===== config.mk =====
export PLATFORM = asap7
export DESIGN_NAME = dvsd_cmp_serial
export DESIGN_NICKNAME = d
export VERILOG_FILES = /design/src/rtl/dvsd_cmp_pkg.sv /design/src/rtl/dvsd_cmp_bit_ctr.sv /design/src/rtl/dvsd_cmp_serial.sv
export SDC_FILE = /design/constraint.sdc
export NUM_CORES = 1
export LEC_CHECK = 0
export BUFFER_PORTS_ARGS = -buffer_cell BUFx2_ASAP7_75t_R
export CORE_MARGIN = 1
export CORE_UTILIZATION = 55
export CORNER = BC
export CTS_CLUSTER_DIAMETER = 8
export DETAILED_ROUTE_END_ITERATION = 16
export PLACE_DENSITY_LB_ADDON = 0.3
export SETUP_SLACK_MARGIN = 40.0
export SLEW_MARGIN = 5
export SYNTH_ARGS = -nofsm -noshare
export SYNTH_HDL_FRONTEND = slang
export SYNTH_HIERARCHICAL = 1
export SYNTH_MINIMUM_KEEP_SIZE = 0
export SYNTH_SLANG_ARGS = --single-unit

===== constraint.sdc =====
# times in ps, capacitances in fF
create_clock -name clk -period 440 [get_ports clk]
set_input_delay 0 -clock clk [delete_from_list [all_inputs] [get_ports clk]]
set_output_delay 0 -clock clk [all_outputs]
set_load 0.5 [all_outputs]

===== src/rtl/dvsd_cmp_pkg.sv =====
// Shared encodings and sizing helper for the bit-serial magnitude comparator.
package dvsd_cmp_pkg;

  typedef enum logic [1:0] {
    ST_IDLE  = 2'd0,
    ST_SHIFT = 2'd1,
    ST_HOLD  = 2'd2
  } state_e;

  typedef enum logic [1:0] {
    DEC_EQ = 2'd0,
    DEC_LT = 2'd1,
    DEC_GT = 2'd2
  } dec_e;

  // Counter must hold WIDTH itself, hence WIDTH+1 codes.
  function automatic int ctr_width(input int width);
    return $clog2(width + 1);
  endfunction

endpackage


===== src/rtl/dvsd_cmp_bit_ctr.sv =====
// Beat counter: clear on start, count accepted beats, flag the final beat of a word.
module dvsd_cmp_bit_ctr #(
  parameter int WIDTH = 4
) (
  input  logic                                      clk,
  input  logic                                      rst_n,
  input  logic                                      clr_i,
  input  logic                                      inc_i,
  output logic [dvsd_cmp_pkg::ctr_width(WIDTH)-1:0] cnt_o,
  output logic                                      term_o
);
  localparam int CW = dvsd_cmp_pkg::ctr_width(WIDTH);

  logic [CW-1:0] cnt_q, cnt_d;

  always_comb begin
    cnt_d = cnt_q;
    if (clr_i)      cnt_d = '0;
    else if (inc_i) cnt_d = cnt_q + CW'(1);
  end

  always_ff @(posedge clk or negedge rst_n) begin
    if (!rst_n) cnt_q <= '0;
    else        cnt_q <= cnt_d;
  end

  assign cnt_o  = cnt_q;
  // Terminal is qualified by the beat so it marks the WIDTH-th accepted pair.
  assign term_o = inc_i && (cnt_q == CW'(WIDTH - 1));

endmodule


===== src/rtl/dvsd_cmp_serial.sv =====
// Bit-serial MSB-first magnitude comparator with valid/ready bit and result links.
// Define DVSD_CMP_SIGNED_EN to add the signed_in port for two's complement compares.
module dvsd_cmp_serial
  import dvsd_cmp_pkg::*;
#(
  parameter int WIDTH = 4
) (
  input  logic clk,
  input  logic rst_n,
  input  logic start_in,
  input  logic a_bit_in,
  input  logic b_bit_in,
  input  logic bit_valid_in,
`ifdef DVSD_CMP_SIGNED_EN
  input  logic signed_in,
`endif
  output logic bit_ready_out,
  output logic result_valid_out,
  input  logic result_ready_in,
  output logic less_than,
  output logic equal_to,
  output logic greater_than,
  output logic busy_out
);
  localparam int CW = ctr_width(WIDTH);

  state_e        state_q;
  dec_e          dec_q, dec_d;
  logic          lt_q, eq_q, gt_q, valid_q, signed_q;
  logic          signed_sel;
  logic          beat, start_acc, term, msb_beat, a_wins;
  logic [CW-1:0] cnt;

`ifdef DVSD_CMP_SIGNED_EN
  assign signed_sel = signed_in;
`else
  assign signed_sel = 1'b0;
`endif

  assign beat      = bit_valid_in && (state_q == ST_SHIFT);
  assign start_acc = start_in && ((state_q == ST_IDLE) ||
                                  (state_q == ST_HOLD && result_ready_in));
  assign msb_beat  = (cnt == '0);
  // A sign-bit difference favours the operand carrying the 0.
  assign a_wins    = a_bit_in ^ (signed_q && msb_beat);

  always_comb begin
    dec_d = dec_q;
    if (dec_q == DEC_EQ && (a_bit_in != b_bit_in))
      dec_d = a_wins ? DEC_GT : DEC_LT;
  end

  dvsd_cmp_bit_ctr #(.WIDTH(WIDTH)) u_ctr (
    .clk    (clk),
    .rst_n  (rst_n),
    .clr_i  (start_acc),
    .inc_i  (beat),
    .cnt_o  (cnt),
    .term_o (term)
  );

  always_ff @(posedge clk or negedge rst_n) begin
    if (!rst_n) begin
      state_q  <= ST_IDLE;
      dec_q    <= DEC_EQ;
      lt_q     <= 1'b0;
      eq_q     <= 1'b0;
      gt_q     <= 1'b0;
      valid_q  <= 1'b0;
      signed_q <= 1'b0;
    end else begin
      case (state_q)
        ST_IDLE: begin
          if (start_in) begin
            state_q  <= ST_SHIFT;
            dec_q    <= DEC_EQ;
            {lt_q, eq_q, gt_q} <= 3'b000;
            signed_q <= signed_sel;
          end
        end
        ST_SHIFT: begin
          if (beat) begin
            dec_q <= dec_d;
            if (term) begin
              state_q <= ST_HOLD;
              valid_q <= 1'b1;
              lt_q    <= (dec_d == DEC_LT);
              eq_q    <= (dec_d == DEC_EQ);
              gt_q    <= (dec_d == DEC_GT);
            end
          end
        end
        ST_HOLD: begin
          if (result_ready_in) begin
            valid_q <= 1'b0;
            if (start_in) begin
              state_q  <= ST_SHIFT;
              dec_q    <= DEC_EQ;
              {lt_q, eq_q, gt_q} <= 3'b000;
              signed_q <= signed_sel;
            end else begin
              state_q <= ST_IDLE;
            end
          end
        end
        default: state_q <= ST_IDLE;
      endcase
    end
  end

  assign bit_ready_out    = (state_q == ST_SHIFT);
  assign busy_out         = (state_q != ST_IDLE);
  assign result_valid_out = valid_q;
  assign less_than        = lt_q;
  assign equal_to         = eq_q;
  assign greater_than     = gt_q;

endmodule


# Yosys cells after proc, flatten, opt, wreduce, memory -nomap -nowiden
# Cells that the tools add are included.
# word_totals
wordCells	77
inputBits	7
out_inout_bits	6
reg_bits	12
# op_classes
add_sub_neg	1
n_bitwise	1
muxes	36
n_eq_ne	10
n_reduce_logical	21
# op_table
cell	n
$mux W1	18
$mux W2	9
$pmux W2 S3	2
$reduce_and A4 Y1	3
$pmux W1 S3	3
$reduce_bool A2 Y1	4
$logic_and A1 B1 Y1	6
$logic_not A2 Y1	3
$mux W3	2
$eq A2 B1 Y1 const B	2
$eq A2 B2 Y1 const B	2
$ne A2 B1 Y1 const B	2
$ne A2 B2 Y1 const B	2
$pmux W1 S2	2
$add A3 B1 Y3 const B	1
$eq A3 B2 Y1 const B	1
$logic_not A3 Y1	1
$reduce_and A3 Y1	1
$reduce_bool A3 Y1	1
$reduce_and A2 Y1	1
$logic_or A1 B1 Y1	1
$ne A1 B1 Y1	1
$xor A1 B1 Y1	1

# Depth between registers and ports, before layout
# Gate-level depths: netlist of run 1.
# depth
ltp_word	9
depth_mapped	8

# Cells and area by module
# Netlist of run 1, hierarchy kept.
# by_module_without_submodules
mod	cells_per_inst	area_per_inst_um2	instances
dvsd_cmp_serial	53	7.028	1
dvsd_cmp_bit_ctr	18	2.552	1

# Least setup slack after synthesis of run 1
# Ideal clock, no wire load.
# synth_timing
path_kind	register -> register
startpoint	register state_q[0]
endpoint	register eq_q, in the netlist equal_to
arrival_ps	221.2
required_time_ps	425.4
n_path_buf	0
slack_ps	204.2
path_stages_with_launch	9
cell_sequence	DFFASRHQNx1 INVx4 AND3x1 INVx2 OR3x1 NOR2x1 AND4x2 AND5x1 AO21x2
# synth_between
elab_chain_cells	5
word_cells_on_any_way	11
classes_between	eq/ne (5); mux (1); reduce/logical (5)
# synth_rtl
item	line_no	source
start: declaration	dvsd_cmp_serial.sv:27	state_e state_q;
start signal: assignment	dvsd_cmp_serial.sv:64	state_q <= ST_IDLE;
start signal: assignment	dvsd_cmp_serial.sv:75	state_q <= ST_SHIFT;
start signal: assignment	dvsd_cmp_serial.sv:85	state_q <= ST_HOLD;
$eq A2 B1 Y1	dvsd_cmp_serial.sv:40	assign beat = bit_valid_in && (state_q == ST_SHIFT);
$logic_and A1 B1 Y1	dvsd_cmp_serial.sv:40	
named net beat	dvsd_cmp_serial.sv:31	logic beat, start_acc, term, msb_beat, a_wins;
$logic_and A1 B1 Y1	dvsd_cmp_bit_ctr.sv:29	assign term_o = inc_i && (cnt_q == CW'(WIDTH - 1));
named net term	dvsd_cmp_serial.sv:31	
$ne A2 B1 Y1 (no line)	n/a	
$reduce_and A4 Y1 (no line)	n/a	
end signal: assignment	dvsd_cmp_serial.sv:88	eq_q <= (dec_d == DEC_EQ);
end: declaration	dvsd_cmp_serial.sv:29	logic lt_q, eq_q, gt_q, valid_q, signed_q;
# The timed path passes the listed nets, and every way through them passes these cells.
# A chain may end at the register's enable or synchronous reset.

# Worst setup path in the final report of run 1
# layout_timing
startpoint	register state_q[0]
endpoint	register lt_q, in the netlist less_than
# layout_between
elab_chain_cells	5
word_cells_on_any_way	11
classes_between	eq/ne (5); mux (1); reduce/logical (5)
# layout_rtl
item	line_no	source
$eq A2 B1 Y1	dvsd_cmp_serial.sv:40	
$logic_and A1 B1 Y1	dvsd_cmp_serial.sv:40	
named net beat	dvsd_cmp_serial.sv:31	
$logic_and A1 B1 Y1	dvsd_cmp_bit_ctr.sv:29	
named net term	dvsd_cmp_serial.sv:31	
$ne A2 B1 Y1 (no line)	n/a	
$reduce_and A4 Y1 (no line)	n/a	
end signal: assignment	dvsd_cmp_serial.sv:87	lt_q <= (dec_d == DEC_LT);
end: declaration	dvsd_cmp_serial.sv:29	
# The timed path passes the listed nets, and every way through them passes these cells.

==> results.ini, run 1 <==
[place]
port_buffers=12
gp_congestion=0.497
placedCellCount=120
hpwl_um=128

[clock_tree]
ctsResizeCount=0
clk_latency_ps=30
cts_buffers=3
tritoncts=done
cts.htree.levels=1
cts.sinks=11
root_buffer=BUFx2
clkSlewWorstSetupHoldPaths_ps=16
cts_buffer_depth=2

[sta]
setup_tns_ps=0
rsz0062_at_grt=false
fin_skew_ps=1.86
period_needed_ps=251
hold_viol=0
final_max_slew_viol_count=0
fin_crit_sh=0.570
tightestPinTransition_ps=55.8
final-setup-viol-count=0
max_freq_ghz=3.99
slew_headroom=0.826

[route]
top_layer=M5
route.vias.total=714
wl_um=168
wl_m3_um=87
wl_per_cell_um=1.26
dr.pass1.iters=4
m2_length_um=59
first_iter_violations=2
avgViaCountPerCell=5.37
drcViolationCount=0
ant_nets=0
wl_m4_um=13

[worst_hold_path]
hold_depth=4
min_path_type=in -> reg

[critical_path]
rr_worst_depth=8
cp_slowest_cell=DFFASRHQNx1
worstPathMaxFanout=6
slowest_delay_ps=64
path_class=reg -> reg
worstPathRequired_ps=457
path_cells=INVx4 -> AND3x1 -> INVx2 -> OR3x1 -> NOR2x1 -> AND4x2 -> AND5x1 -> AO21x2
crit_arrival_ps=268
start_kind=flip-flop
endpoint_kind=flip-flop

[final_layout]
drive_above_1_share=0.437
multi_input_area_um2=4.30
seq_area_um2=4.17
fin_nets=111
n_fill_cell=89
antenna_cells=0
final_cells=133
synthToLayoutAreaGrowth_pct=31.8

[floorplanning]
die_h_um=6.17
start_util=0.576
ios=13
num_rows=15
dieWidth_um=6.17
design.die.area_um2=38.1
core_area_um2=16.6

[power_and_ir_drop]
power.static_leakage_uw=0.00639
power_density_nw_per_um2=15300
peakVddDrop_mv=3.90

[yosys]
synth_seq_cells=11
synth_top_cell_area_share=0.435
yosysWarnings=33
ys_seq_area_frac=0.435
syn_avg_cell_area_um2=0.135
syn_area_um2=9.58
synth.largest_area_cell=DFFASRHQNx1
synth_cell_types=25
synth_top_cells_by_area=DFFASRHQNx1, INVx1, AO21x2
syn_inst=71

[global_routing]
grtUsageTotal=0.0615
grt_max_degree=12
grt_pass1_wl_um=277
grt_pass1_vias=685
overflow=0

[run]
maxCapViolCount=0

[outcome]
status=finished, final reports clean

==> worst paths after layout <==
kind / start / endpoint / slack, ps
setup / recovery: state_q[0] / less_than / 189
hold / removal: bit_valid_in / dec_q[1] / 0.8
setup reg to reg: state_q[0] / less_than / 189
hold reg to reg: result_valid_out / result_valid_out / 48
max in group asynchronous: rst_n / dec_q[0] / 425
min in group asynchronous: rst_n / state_q[1] / 4
==> cell type report <==
class                   count  share of cell area
clock buffers               4              0.0358
flip-flops and latches     11               0.330
multi-input cells          40               0.341
inverters                  16              0.0647
repair buffers             21               0.121
well taps                  30              0.0693
tie cells                  11              0.0381
==> cells by family after synthesis <==
kind of cell,share of synthesized area
flip-flops,0.435
AND/OR/NAND/NOR,0.234
buffers and inverters,0.107
other,0.00913
XOR/XNOR,0.0167
AO/OA/AOI/OAI,0.198
==> cells in the final DEF, fill, tap and decap left out, types with 2 or more instances in the layout <==
| master | n |
|---|---|
| BUFx2 | 24 |
| INVx1 | 12 |
| DFFASRHQNx1 | 11 |
| TIEHIx1 | 11 |
| OA21x2 | 4 |
| AO21x2 | 4 |
| AO21x1 | 4 |
| NAND2x1 | 3 |
| AND3x1 | 3 |
| NOR2x1 | 3 |
| OR3x1 | 3 |
| OAI21x1 | 3 |
| INVx4 | 2 |
| AND2x2 | 2 |
| AND4x2 | 2 |
| AND5x1 | 2 |
| INVx2 | 2 |
==> registers in the layout, summed over array words and instances, names as in the netlist <==
register and count:
equal_to 1, dec_q 2, u_ctr/cnt_o 3, greater_than 1, state_q 2, less_than 1
result_valid_out 1
==> through the flow <==
step                setup slack (ps)  area [um2]  utilization  hold slack, ps  total power [uW]
floorplan                        204        9.97            -           -16.9               138
global placement                 198        11.5        0.693            4.75               150
detailed placement               195        11.5        0.693            4.70               151
CTS                              191        12.6        0.760           0.203               194
global route                     184        12.6        0.760           0.634               200
finish                           189        12.6        0.760           0.807               194
==> worst max-delay path: cells and delay by family (launching register included) <==
| kind | cells | cell delay (ps) |
|---|---|---|
| compound gates | 1 | 13 |
| buf+inv | 2 | 21 |
| flops | 1 | 64 |
| simple gates | 5 | 138 |
==> cells in the mapped netlist, drive strengths merged <==
library cell  instances
NAND2                 3
TIEHI                 2
AO32                  1
DFFASRHQN            11
BUF                   2
INV                  16
OR3                   3
OA21                  4
AND2                  3
AND3                  3
AOI21                 1
AO21                  8
OAI21                 3
AND4                  2
NOR2                  3
OAI22                 1
XNOR2                 1
OR2                   1
AND5                  3
==> power breakdown <==
part | switching [uW] | internal (uW)
Combinational | 36.9 | 48.1
Sequential | 18.1 | 52.7
Clock | 13.5 | 24.4
Total | 68.4 | 125
==> what timing repair did <==
action	4_1_cts	5_1_grt
setup buffers	0	0
hold endpoints to repair	14	0
hold buffers	9	0
==> per-layer routing <==
metal / track usage / vias to the layer above
M1: - / 285
M2: 0.122 / 378
M3: 0.126 / 37
M4: 0.0258 / 14
M5: 0.0276 / 0
M6: 0 / 0
M7: 0 / -
(Power assumes the default switching activity.)
==> run 2: changes to the inputs <==
--- a/config.mk
+++ b/config.mk
@@ -6,8 +6,9 @@
 export NUM_CORES = 1
 export LEC_CHECK = 0
 export BUFFER_PORTS_ARGS = -buffer_cell BUFx2_ASAP7_75t_R
+export CORE_ASPECT_RATIO = 1.2
 export CORE_MARGIN = 1
-export CORE_UTILIZATION = 55
+export CORE_UTILIZATION = 49
 export CORNER = BC
 export CTS_CLUSTER_DIAMETER = 8
 export DETAILED_ROUTE_END_ITERATION = 16
==> constraint.sdc (replaced) <==
# times in ps, capacitances in fF
create_clock -name clk -period 210 [get_ports clk]
set_input_delay 0 -clock clk [delete_from_list [all_inputs] [get_ports clk]]
set_output_delay 0 -clock clk [all_outputs]
set_load 0.5 [all_outputs]
==> run 2 against run 1 <==
Effect of this change: wire length is 18% higher; design area increased by 11%; largest power group unchanged; hold slack better by 0.72 ps; maximum frequency is 21% higher; largest cell class unchanged; total power increased by 130%.
==> results.ini, run 2 (synthesis gave the netlist of run 1 again) <==
[global_routing]
grt_pass1_vias=809
grtUsageTotal=0.0618
grt_max_degree=12
grt_pass1_wl_um=324
overflow=0

[clock_tree]
cts.sinks=11
cts.htree.levels=1
cts_buffers=3
clk_latency_ps=31
clkSlewWorstSetupHoldPaths_ps=18
cts_buffer_depth=2
root_buffer=BUFx2
tritoncts=done

[critical_path]
path_class=reg -> reg
worstPathRequired_ps=230
endpoint_kind=flip-flop
start_kind=flip-flop
worstPathMaxFanout=4
crit_arrival_ps=227

[power_and_ir_drop]
peakVddDrop_mv=8.07
power.static_leakage_uw=0.00788
power_uw=450
power_density_nw_per_um2=32000

[sta]
final_max_slew_viol_count=0
tightestPinTransition_ps=47.6
fin_skew_ps=2.46
rsz0062_at_grt=true
final-setup-viol-count=0
hold_viol=0
setup_tns_ps=0
max_freq_ghz=4.83
period_needed_ps=207
slew_headroom=0.851
fin_crit_sh=0.985

[floorplanning]
design.die.area_um2=41.3
start_util=0.522
dieWidth_um=6.04
ios=13
die_h_um=6.84
num_rows=17
core_area_um2=18.3

[outcome]
status=finished, final reports clean

[route]
wl_m4_um=18
first_iter_violations=10
wl_m3_um=106
dr.pass1.iters=2
ant_nets=0
route.vias.total=808
drcViolationCount=0
wl_um=198
avgViaCountPerCell=5.42
top_layer=M5
m2_length_um=65
wl_per_cell_um=1.33

[place]
hpwl_um=131
port_buffers=12
gp_congestion=0.498

[final_layout]
fin_nets=123
n_fill_cell=101
synthToLayoutAreaGrowth_pct=46.9
antenna_cells=0
drive_above_1_share=0.513
final_common_cell=BUFx2
mostFrequentLayoutCells=BUFx2, BUFx3, INVx1, DFFASRHQNx1, TIEHIx1
final_util=0.767
largest_reg_flops=3

[run]
maxCapViolCount=0

[worst_hold_path]
min_path_type=in -> reg

==> run 2: changes by cell type in the layout (fill, tap and decap cells not counted) <==
cell	delta
AND2x2	-1
AND2x4	+1
AND3x1	-1
AND3x4	+1
BUFx2	-2
BUFx3	+13
BUFx6f	+1
INVx1	-1
INVx2	+1
==> run 2: layer usage <==
| layer | GRT usage | vias up |
|---|---|---|
| M1 | - | 309 |
| M2 | 0.118 | 437 |
| M3 | 0.127 | 50 |
| M4 | 0.0263 | 12 |
| M5 | 0.0310 | 0 |
| M6 | 0 | 0 |
| M7 | 0 | - |
==> run 2: worst paths after layout <==
path / start / endpoint / slack, ps / cells after the start
worst max register to register: state_q[0] / equal_to / 3 / 8
worst min register to register: dec_q[0] / dec_q[0] / 47 / 1
max in group asynchronous: rst_n / state_q[1] / 193 / 4
min in group asynchronous: rst_n / state_q[0] / 3 / 4
worst min-delay path: b_bit_in / greater_than / 2 / 4
worst max-delay path: state_q[0] / equal_to / 3 / 8
==> run 2: per-stage QoR <==
stage	area, um2	hold WS [ps]	setup slack [ps]	std cells
floorplan	10.1	-16.9	-13.4	80
global placement	12.3	4.57	8.44	130
finish	14.1	1.52	3.08	149
detailed placement	12.3	4.69	5.49	130
global route	14.1	2.19	-1.12	149
CTS	13.5	1.92	7.84	144
==> run 2: layout make-up <==
cell class                      count  area, um2  share of cell area
Clock buffer                        4      0.452              0.0321
Inverter                           16      0.831              0.0591
Multi-Input combinational cell     40       4.48               0.318
Sequential cell                    11       4.17               0.296
Tap cell                           34      0.991              0.0705
Tie cell                           11      0.481              0.0342
Timing Repair Buffer               33       2.67               0.190
==> run 2: report_power, final <==
| part | leakage (uW) | switching, uW | internal (uW) |
|---|---|---|---|
| clock | 0.000359 | 29.1 | 51.1 |
| sequential | 0.00123 | 29.9 | 110 |
| combinational | 0.00630 | 96.9 | 133 |
| total | 0.00788 | 156 | 294 |
==> run 2: critical path, stage by stage, from the launching register on <==
cell and delay (ps):
DFFASRHQNx1 53, INVx4 9, AND3x4 21, INVx2 5, OR3x1 23, NOR2x1 12
AND4x2 30, AND5x1 28, AO21x2 13
==> run 2: timing repair <==
item,CTS,global route
setup buffers,3,5
hold buffers,7,0
pin swaps,3,4
endpoints found under the hold margin,14,0
endpoints found under the setup margin,6,7
resized for setup,0,3
==> run 3: changes to the inputs <==
--- a/config.mk
+++ b/config.mk
@@ -6,9 +6,8 @@
 export NUM_CORES = 1
 export LEC_CHECK = 0
 export BUFFER_PORTS_ARGS = -buffer_cell BUFx2_ASAP7_75t_R
-export CORE_ASPECT_RATIO = 1.2
 export CORE_MARGIN = 1
-export CORE_UTILIZATION = 49
+export CORE_UTILIZATION = 54
 export CORNER = BC
 export CTS_CLUSTER_DIAMETER = 8
 export DETAILED_ROUTE_END_ITERATION = 16
==> constraint.sdc (replaced) <==
# times in ps, capacitances in fF
create_clock -name clk -period 220 [get_ports clk]
set_input_delay 0 -clock clk [delete_from_list [all_inputs] [get_ports clk]]
set_output_delay 0 -clock clk [all_outputs]
set_load 0.5 [all_outputs]
==> run 3 against run 2 <==
Effect of this change: worst setup slack improved by 12 ps; register-to-register slack improved by 12 ps; maximum frequency rose by 0.99%; final cell count fell by 5.4%; global-route usage rose by 0.68 points; hold slack improved by 0.29 ps; clock skew fell by 0.91 ps; sequential share of layout area rose by 1.2 points; critical path type unchanged; largest cell class unchanged; highest routed layer unchanged.
==> results.ini, run 3 (synthesis gave the netlist of run 1 again) <==
[sta]
fin_skew_ps=1.55
fin_crit_sh=0.931
rsz0062_at_grt=true
slew_headroom=0.855
setup_tns_ps=0
final-setup-viol-count=0
final_max_slew_viol_count=0
period_needed_ps=205
hold_viol=0
tightestPinTransition_ps=46.3
max_freq_ghz=4.88
fin_hold_ws_ps=1.81

[critical_path]
worst-path-stages=8
path_buf_inv=2
rr_worst_depth=8
slowest_delay_ps=52
path_class=reg -> reg
worstPathMaxFanout=4
start_kind=flip-flop
crit_arrival_ps=224
worstPathRequired_ps=239
path_cells=INVx4 -> AND3x4 -> INVx2 -> OR3x1 -> NOR2x1 -> AND4x2 -> AND5x1 -> AO21x2
critPathTopFamily=simple AND/OR/NAND/NOR gates
endpoint_kind=flip-flop
cp_slowest_cell=DFFASRHQNx1

[final_layout]
final_common_cell=BUFx2
drive_above_1_share=0.486
seq_area_um2=4.17
final_cells=141
multi_input_area_um2=4.48
n_fill_cell=87
mostFrequentLayoutCells=BUFx2, INVx1, DFFASRHQNx1, TIEHIx1, BUFx3
synthToLayoutAreaGrowth_pct=41.1
fin_nets=119
antenna_cells=0
final_util=0.803
largest_reg_flops=3

[floorplanning]
core_area_um2=16.8
start_util=0.569
num_rows=15
ios=13
dieWidth_um=6.21
die_h_um=6.21
design.die.area_um2=38.6

[place]
placedCellCount=123
port_buffers=12
gp_congestion=0.494
hpwl_um=134

[route]
wl_per_cell_um=1.32
drcViolationCount=0
avgViaCountPerCell=5.51
dr.pass1.iters=2
route.vias.total=777
first_iter_violations=7
wl_um=186
ant_nets=0

[power_and_ir_drop]
power.static_leakage_uw=0.00742
peakVddDrop_mv=7.20
power_uw=412
power_density_nw_per_um2=30500

[global_routing]
grtUsageTotal=0.0687
grt_pass1_wl_um=307
grt_pass1_vias=721
overflow=0
grt_max_degree=12

[run]
maxCapViolCount=0

[clock_tree]
tritoncts=done
cts.sinks=11
cts.htree.levels=1
clkSlewWorstSetupHoldPaths_ps=16
clk_latency_ps=30
root_buffer=BUFx2
cts_buffers=3
cts_buffer_depth=2

[outcome]
status=finished, final reports clean

[worst_hold_path]
hold_depth=4
min_path_type=in -> reg

run 3: cell count changes in the layout (fill, tap and decap cells not counted), sizes merged:
cell / change
BUF: -4
run 3: routing by layer:
metal / up-vias / GRT usage / routed length [um]
M1: 301 / - / -
M2: 412 / 0.131 / 64
M3: 52 / 0.142 / 96
M4: 12 / 0.0269 / 17
M5: 0 / 0.0348 / 8
M6: 0 / 0 / 0
M7: - / 0 / 0
run 3: final timing paths:
check | to | start | slack (ps)
worst min register to register | result_valid_out | result_valid_out | 50
worst min-delay path | dec_q[1] | bit_valid_in | 2
worst max-delay path | equal_to | state_q[0] | 15
max in group asynchronous | state_q[0] | rst_n | 205
min in group asynchronous | greater_than | rst_n | 3
worst max register to register | equal_to | state_q[0] | 15
run 3: worst register-to-register path, stage delays in order, from the launching register on:
cell,delay (ps)
DFFASRHQNx1,52
INVx4,9
AND3x4,21
INVx2,5
OR3x1,22
NOR2x1,11
AND4x2,30
AND5x1,29
AO21x2,13
run 3: what timing repair did:
item	4_1_cts	5_1_grt
setup buffers	4	2
pin swaps	5	2
hold endpoints to repair	14	0
endpoints found under the setup margin	5	8
hold buffers	8	0
gates resized for setup	1	0
run 3: area by class of cell:
cell class                      instances  share of cell area
Timing Repair Buffer                   29               0.166
Clock buffer                            4              0.0334
Multi-Input combinational cell         40               0.331
Tap cell                               30              0.0647
Sequential cell                        11               0.309
Inverter                               16              0.0604
Tie cell                               11              0.0356
run 3: power breakdown:
group,switching [uW],internal [uW]
registers,30.6,105
clock network,27.6,48.8
logic,85.7,114
run 3: per-stage QoR:
stage / area [um2] / worst slack [ps]
2_1_floorplan: 10.1 / -3.36
3_3_place_gp: 11.9 / 9.38
3_5_place_dp: 11.9 / 6.43
4_1_cts: 13.3 / 15.8
5_1_grt: 13.5 / 10.1
6_report: 13.5 / 15.1
